`src/rtl/carryadder_pkg.sv`:
```
`default_nettype none
// ============================================================================
// Module   : carryadder_pkg
// Purpose  : Shared state encoding and sizing constants for carryadder_seq.
// Revision : 1.0
// ============================================================================
package carryadder_pkg;

   localparam int BYTE_W       = 8;
   localparam int NBYTES_DFLT  = 4;
   localparam int TIMEOUT_DFLT = 64;

   typedef enum logic [1:0] {
      IDLE  = 2'd0,
      ISSUE = 2'd1,
      WAIT  = 2'd2,
      DONE  = 2'd3
   } seq_state_e;

endpackage
`default_nettype wire

```
`src/rtl/carryadder_seq.sv`:
```
`default_nettype none
// ============================================================================
// Module   : carryadder_seq
// Purpose  : Splits a multi-byte add into LSB-first carryadder8 transactions.
//            Define CARRYSEQ_TIMEOUT_EN for a per-byte add_ready timeout.
// Revision : 1.0
// ============================================================================
module carryadder_seq
   import carryadder_pkg::*;
#(
   parameter int NBYTES  = NBYTES_DFLT,
   parameter int TIMEOUT = TIMEOUT_DFLT
) (
   input  logic                     aclk,
   input  logic                     aresetn,
   input  logic                     s_valid,
   output logic                     s_ready,
   input  logic [BYTE_W*NBYTES-1:0] s_a,
   input  logic [BYTE_W*NBYTES-1:0] s_b,
   input  logic                     s_carry,
   output logic                     m_valid,
   input  logic                     m_ready,
   output logic [BYTE_W*NBYTES-1:0] m_sum,
   output logic                     m_carry,
   output logic                     m_zero,
   output logic                     m_error,
   output logic                     add_enable,
   output logic                     add_write,
   output logic                     add_strobe,
   output logic                     add_carryflag,
   output logic [BYTE_W-1:0]        add_addend0,
   output logic [BYTE_W-1:0]        add_addend1,
   input  logic [BYTE_W-1:0]        add_sum,
   input  logic                     add_carry,
   input  logic                     add_zero,
   input  logic                     add_ready
);

   localparam int               W        = BYTE_W * NBYTES;
   localparam int               IDX_W    = (NBYTES > 1) ? $clog2(NBYTES) : 1;
   localparam logic [IDX_W-1:0] LAST_IDX = IDX_W'(NBYTES - 1);

   if (NBYTES < 1 || NBYTES > 16 || TIMEOUT < 1) begin : g_bad_cfg
      $error("carryadder_seq: NBYTES must be 1..16 and TIMEOUT at least 1");
   end

   seq_state_e        state_q;
   logic [W-1:0]      a_q, b_q;       // operand bytes not yet issued
   logic [W-1:0]      acc_q;
   logic [IDX_W-1:0]  idx_q;
   logic              zacc_q;
   logic              s_ready_q, m_valid_q, m_carry_q, m_zero_q;
   logic [W-1:0]      m_sum_q;
   logic              add_enable_q, add_write_q, add_strobe_q, add_carryflag_q;
   logic [BYTE_W-1:0] add_addend0_q, add_addend1_q;

   logic [W-1:0]      acc_d;
   logic              zacc_d;

`ifdef CARRYSEQ_TIMEOUT_EN
   localparam int              TMO_W    = (TIMEOUT > 1) ? $clog2(TIMEOUT) : 1;
   localparam logic [TMO_W-1:0] TMO_LAST = TMO_W'(TIMEOUT - 1);
   logic [TMO_W-1:0] tmo_q;
   logic             m_error_q;
`endif

   // Each returned byte enters at the top, so after NBYTES shifts byte 0 sits at the bottom.
   assign acc_d  = (acc_q >> BYTE_W) | (W'(add_sum) << (W - BYTE_W));
   assign zacc_d = zacc_q & add_zero;

   always_ff @(posedge aclk or negedge aresetn) begin
      if (!aresetn) begin
         state_q         <= IDLE;
         a_q             <= '0;
         b_q             <= '0;
         acc_q           <= '0;
         idx_q           <= '0;
         zacc_q          <= 1'b0;
         s_ready_q       <= 1'b1;
         m_valid_q       <= 1'b0;
         m_sum_q         <= '0;
         m_carry_q       <= 1'b0;
         m_zero_q        <= 1'b0;
         add_enable_q    <= 1'b0;
         add_write_q     <= 1'b0;
         add_strobe_q    <= 1'b0;
         add_carryflag_q <= 1'b0;
         add_addend0_q   <= '0;
         add_addend1_q   <= '0;
`ifdef CARRYSEQ_TIMEOUT_EN
         tmo_q           <= '0;
         m_error_q       <= 1'b0;
`endif
      end else begin
         case (state_q)
            IDLE: begin
               if (s_valid) begin
                  a_q             <= s_a >> BYTE_W;
                  b_q             <= s_b >> BYTE_W;
                  idx_q           <= '0;
                  zacc_q          <= 1'b1;
                  s_ready_q       <= 1'b0;
                  add_enable_q    <= 1'b1;
                  add_write_q     <= 1'b1;
                  add_strobe_q    <= 1'b1;
                  add_addend0_q   <= s_a[BYTE_W-1:0];
                  add_addend1_q   <= s_b[BYTE_W-1:0];
                  add_carryflag_q <= s_carry;
                  state_q         <= ISSUE;
               end
            end

            ISSUE: begin
               add_write_q  <= 1'b0;
               add_strobe_q <= 1'b0;
`ifdef CARRYSEQ_TIMEOUT_EN
               tmo_q        <= '0;
`endif
               state_q      <= WAIT;
            end

            WAIT: begin
               if (add_ready) begin
                  acc_q  <= acc_d;
                  zacc_q <= zacc_d;
                  if (idx_q == LAST_IDX) begin
                     m_valid_q       <= 1'b1;
                     m_sum_q         <= acc_d;
                     m_carry_q       <= add_carry;
                     m_zero_q        <= zacc_d;
                     add_enable_q    <= 1'b0;
                     add_carryflag_q <= 1'b0;
                     add_addend0_q   <= '0;
                     add_addend1_q   <= '0;
                     state_q         <= DONE;
                  end else begin
                     idx_q           <= idx_q + IDX_W'(1);
                     a_q             <= a_q >> BYTE_W;
                     b_q             <= b_q >> BYTE_W;
                     add_addend0_q   <= a_q[BYTE_W-1:0];
                     add_addend1_q   <= b_q[BYTE_W-1:0];
                     add_carryflag_q <= add_carry;
                     add_write_q     <= 1'b1;
                     add_strobe_q    <= 1'b1;
                     state_q         <= ISSUE;
                  end
               end
`ifdef CARRYSEQ_TIMEOUT_EN
               else if (tmo_q == TMO_LAST) begin
                  m_valid_q       <= 1'b1;
                  m_error_q       <= 1'b1;
                  m_sum_q         <= '0;
                  m_carry_q       <= 1'b0;
                  m_zero_q        <= 1'b0;
                  add_enable_q    <= 1'b0;
                  add_carryflag_q <= 1'b0;
                  add_addend0_q   <= '0;
                  add_addend1_q   <= '0;
                  state_q         <= DONE;
               end else begin
                  tmo_q <= tmo_q + TMO_W'(1);
               end
`endif
            end

            DONE: begin
               if (m_ready) begin
                  m_valid_q <= 1'b0;
                  s_ready_q <= 1'b1;
`ifdef CARRYSEQ_TIMEOUT_EN
                  m_error_q <= 1'b0;
`endif
                  state_q   <= IDLE;
               end
            end

            default: state_q <= IDLE;
         endcase
      end
   end

   assign s_ready       = s_ready_q;
   assign m_valid       = m_valid_q;
   assign m_sum         = m_sum_q;
   assign m_carry       = m_carry_q;
   assign m_zero        = m_zero_q;
   assign add_enable    = add_enable_q;
   assign add_write     = add_write_q;
   assign add_strobe    = add_strobe_q;
   assign add_carryflag = add_carryflag_q;
   assign add_addend0   = add_addend0_q;
   assign add_addend1   = add_addend1_q;

`ifdef CARRYSEQ_TIMEOUT_EN
   assign m_error = m_error_q;
`else
   assign m_error = 1'b0;
`endif

endmodule
`default_nettype wire

```
`config.mk`:
```
export PLATFORM = ihp-sg13g2
export DESIGN_NAME = carryadder_seq
export DESIGN_NICKNAME = d
export VERILOG_FILES = /design/src/rtl/carryadder_pkg.sv /design/src/rtl/carryadder_seq.sv
export SDC_FILE = /design/constraint.sdc
export NUM_CORES = 1
export LEC_CHECK = 0
export ABC_AREA = 1
export CORE_MARGIN = 25
export CORE_UTILIZATION = 30
export CTS_BUF_LIST = sg13g2_buf_8 sg13g2_buf_16
export CTS_CLUSTER_DIAMETER = 100
export DETAILED_ROUTE_END_ITERATION = 10
export DONT_BUFFER_PORTS = 1
export PLACE_DENSITY = 0.42
export REMOVE_ABC_BUFFERS = 1
export SYNTH_ARGS = -nofsm -noshare
export SYNTH_HDL_FRONTEND = slang
export SYNTH_SLANG_ARGS = --single-unit
export TNS_END_PERCENT = 100
```
`constraint.sdc`:
```
create_clock -name aclk -period 1.32 [get_ports aclk]
set_input_delay 0.132 -clock aclk [delete_from_list [all_inputs] [get_ports aclk]]
set_output_delay 0.132 -clock aclk [all_outputs]
set_load 0.01 [all_outputs]
```
==> qor.yml <==
worst_setup_path:
  worstSetupPathType: "reg2reg"
  r2r_end: "m_sum[1]$_DFFE_PN0P_"
  critPathCapture: "m_sum[1]$_DFFE_PN0P_"
  worst-path-stages: 7
  cpPeakStageDelay_ps: 270
  crit_path_frequent_cell: "buf_1"
  startpoint_type: "flip-flop"
  setup.worst_path.end_class: "flip-flop"
  path_buf_inv: 3
  crit_arrival_ps: 1450
  crit_family: "buffers and inverters"
  reg2reg_depth: 7
  cp_slowest_cell: "dfrbpq_1"
  path_cells: "inv_2 -> nand2_2 -> nor2_2 -> nand2_1 -> buf_1 -> buf_1 -> mux2_1"
  r2r-start: "state_q[0]$_DFFE_PN0P_"
  ff2ff_setup_slack_ps: 120
  cp.required_ps: 1570
  crit_path_start: "state_q[0]$_DFFE_PN0P_"
  crit_path_max_fanout: 8
sta:
  finalSetupTns_ps: 0
  slew_headroom_pct: 92.0
  hold_violations: 132
  setup_viol: 0
  rsz0062_at_grt: "false"
  fin_crit_ps: 1200
  skew_ps: 5.02
  worst_hold_slack_ps: -103
  clock.fmax_mhz: 833
  period_share_pct: 90.9
  drv_fanout: 2
  worstMarginPinSlew_ps: 200
  final_max_slew_viol_count: 0
die:
  tap_cells: 0
  die_area_um2: 58400
  initial_utilization_pct: 30.5
  fp.dieW_um: 242
  num_io_pins: 137
  num_rows: 50
  die_y_um: 242
  core_area_um2: 36100
routing:
  final_antenna_net_count: 0
  drt-metal2-wl_um: 12400
  post_drt_wl_per_cell_um: 28.6
  wirelength_um: 24100
  vias: 4760
  viasPerCell: 5.65
  wl_metal3_um: 11300
  dr.pass1.iters: 4
  metal4_length_um: 417
  drc: 0
  drtIter0Drc: 191
placed_design:
  io_buffers: 0
  dp_hpwl_um: 17800
  gp_congestion: 0.508
logic_synthesis:
  yosysWarnings: 1
  syn_area_um2: 11000
  syn_avg_cell_area_um2: 16.0
  synth_top_area_share_pct: 58.7
  synthFlopType: "dfrbpq_1"
  yosysSeqAreaShare_pct: 58.7
  yosys-top-cells-area: "dfrbpq_1, nand2_1, o21ai_1, inv_1, nand3_1"
  syn_inst: 689
  ys_seq_elements: 132
  synth_cell_types: 23
  yosysTopAreaCell: "dfrbpq_1"
run:
  maxCapViolations: 0
global_routing:
  grt_overflow: 0
  grt_start_max_net_pins: 133
  grt_pass1_wl_um: 36600
  grt_pass1_vias: 5155
  grt_use_total_pct: 5.58
  antenna_found_initial: 0
clock_network:
  postCtsSetupBuffers: 0
  cts.clk_slew.worst_paths_ps: 30
  cts_buffers: 49
  cts_max_path_buffers: 3
  clock-root-buffer: "buf_8"
  cts_sinks: 132
  clock_latency_ps: 370
  cts_tree: "done"
  htreeDepth: 5
final_layout:
  syn2layout_area_growth_pct: 26.0
  diodes: 0
  nets: 920
  ff_latch_area_um2: 6470
  multi_input_area_um2: 3620
  final_util_pct: 38.4
  drive_above_1_share_pct: 9.38
  final.fill_count: 2239
outcome:
  violations: "hold timing, fanout limit"
  status: "finished, violations left"
pwr:
  peakVddDrop_v: 0.0258
  p_leak_nw: 1490
  power_mw: 16.5
  powerDensity_nw_per_um2: 1190
hold_path:
  hold_path.class: "in2async"
timing repair:
item                                    in CTS  in global routing
hold endpoints to repair                   139                 33
hold buffers                                75                  1
endpoints found under the setup margin       2                 21
resized for setup                            1                  9
worst reg2reg max path: stages, from the launching register on:
cell	delay, ps
dfrbpq_1	270
inv_2	90
nand2_2	80
nor2_2	50
nand2_1	50
buf_1	170
buf_1	190
mux2_1	190
state kept, by name, indices dropped and copies added, names as in the netlist:
name and cells:
idx_q 2, add_addend1 8, acc_q 24, b_q 24, s_ready 1, m_carry 1, state_q 2, m_zero 1
add_enable 1, add_carryflag 1, m_valid 1, add_addend0 8, a_q 24, m_sum 32, add_strobe 1, zacc_q 1
routing by layer:
layer	part of all wire [%]	global-route usage (%)
Metal4	1.7	0.119
Metal2	51	13.2
Metal5	0	0
Metal3	47	9.40
worst min path at each step:
| stage | startpoint | to | slack, ps | cells after the start |
|---|---|---|---|---|
| after detailed placement | add_sum[1] | acc_q[25]$_DFFE_PN0P_ | 240 | 2 |
| after CTS | aresetn | m_sum[3]$_DFFE_PN0P_ | -110 | 0 |
| final | aresetn | m_carry$_DFFE_PN0P_ | -100 | 0 |
| after global placement | add_sum[5] | acc_q[29]$_DFFE_PN0P_ | 240 | 2 |
| after floorplan | aresetn | a_q[0]$_DFFE_PN0P_ | 230 | 0 |
| after global routing | aresetn | m_sum[3]$_DFFE_PN0P_ | 2 | 1 |
report_power, final:
part           total [mW]  switching (mW)  internal [mW]
Clock                5.06            1.47           3.59
Combinational        2.90            1.71           1.19
Sequential           8.55           0.768           7.78
Total                16.5            3.94           12.6
Yosys cell counts, types with 2 or more instances:
master / instances
buf_4: 6
nand2_1: 262
mux2_1: 16
nor3_1: 2
inv_2: 2
o21ai_1: 82
buf_8: 6
nor2_1: 14
nand2_2: 2
nor2_2: 2
nand2b_1: 2
inv_1: 74
buf_1: 10
buf_2: 22
dfrbpq_1: 132
nand3_1: 33
a21oi_1: 16
cell families after synthesis:
logic type / synth area share [%]
buf+inv: 8.43
simple gates: 22.1
other cells: 0.0659
mux: 2.64
compound gates: 8.07
flops: 58.7
final cells by class:
type | instances | area share (%)
clock buffers | 49 | 10.8
flip-flops and latches | 132 | 46.6
tie cells | 1 | 0.0523
repair buffers | 144 | 13.2
clock inverters | 4 | 0.157
multi-input cells | 435 | 26.1
inverters | 77 | 3.09
layout by cell type (no fill, tap or decap), types with 2 or more instances in the layout:
cell type	count
nor3_2	2
buf_2	15
nand2_1	261
nand2_2	3
o21ai_1	82
buf_1	49
buf_8	34
buf_4	3
nor2_1	14
mux2_1	16
a21oi_1	16
dlygate4sd3_1	75
nor2_2	2
nand3_1	33
dfrbpq_1	132
inv_2	2
inv_1	78
nand2b_1	2
buf_16	17
through the flow:
| stage | setup slack (ps) | cell area [µm²] | instances |
|---|---|---|---|
| final | 120 | 13900 | 842 |
| after global placement | 106 | 11100 | 713 |
| after CTS | 55.3 | 13800 | 841 |
| after global routing | 0.936 | 13900 | 842 |
| after floorplan | -2280 | 10500 | 645 |
| after detailed placement | 3.91 | 11100 | 713 |
No activity file was read; power rests on OpenSTA's default activity.
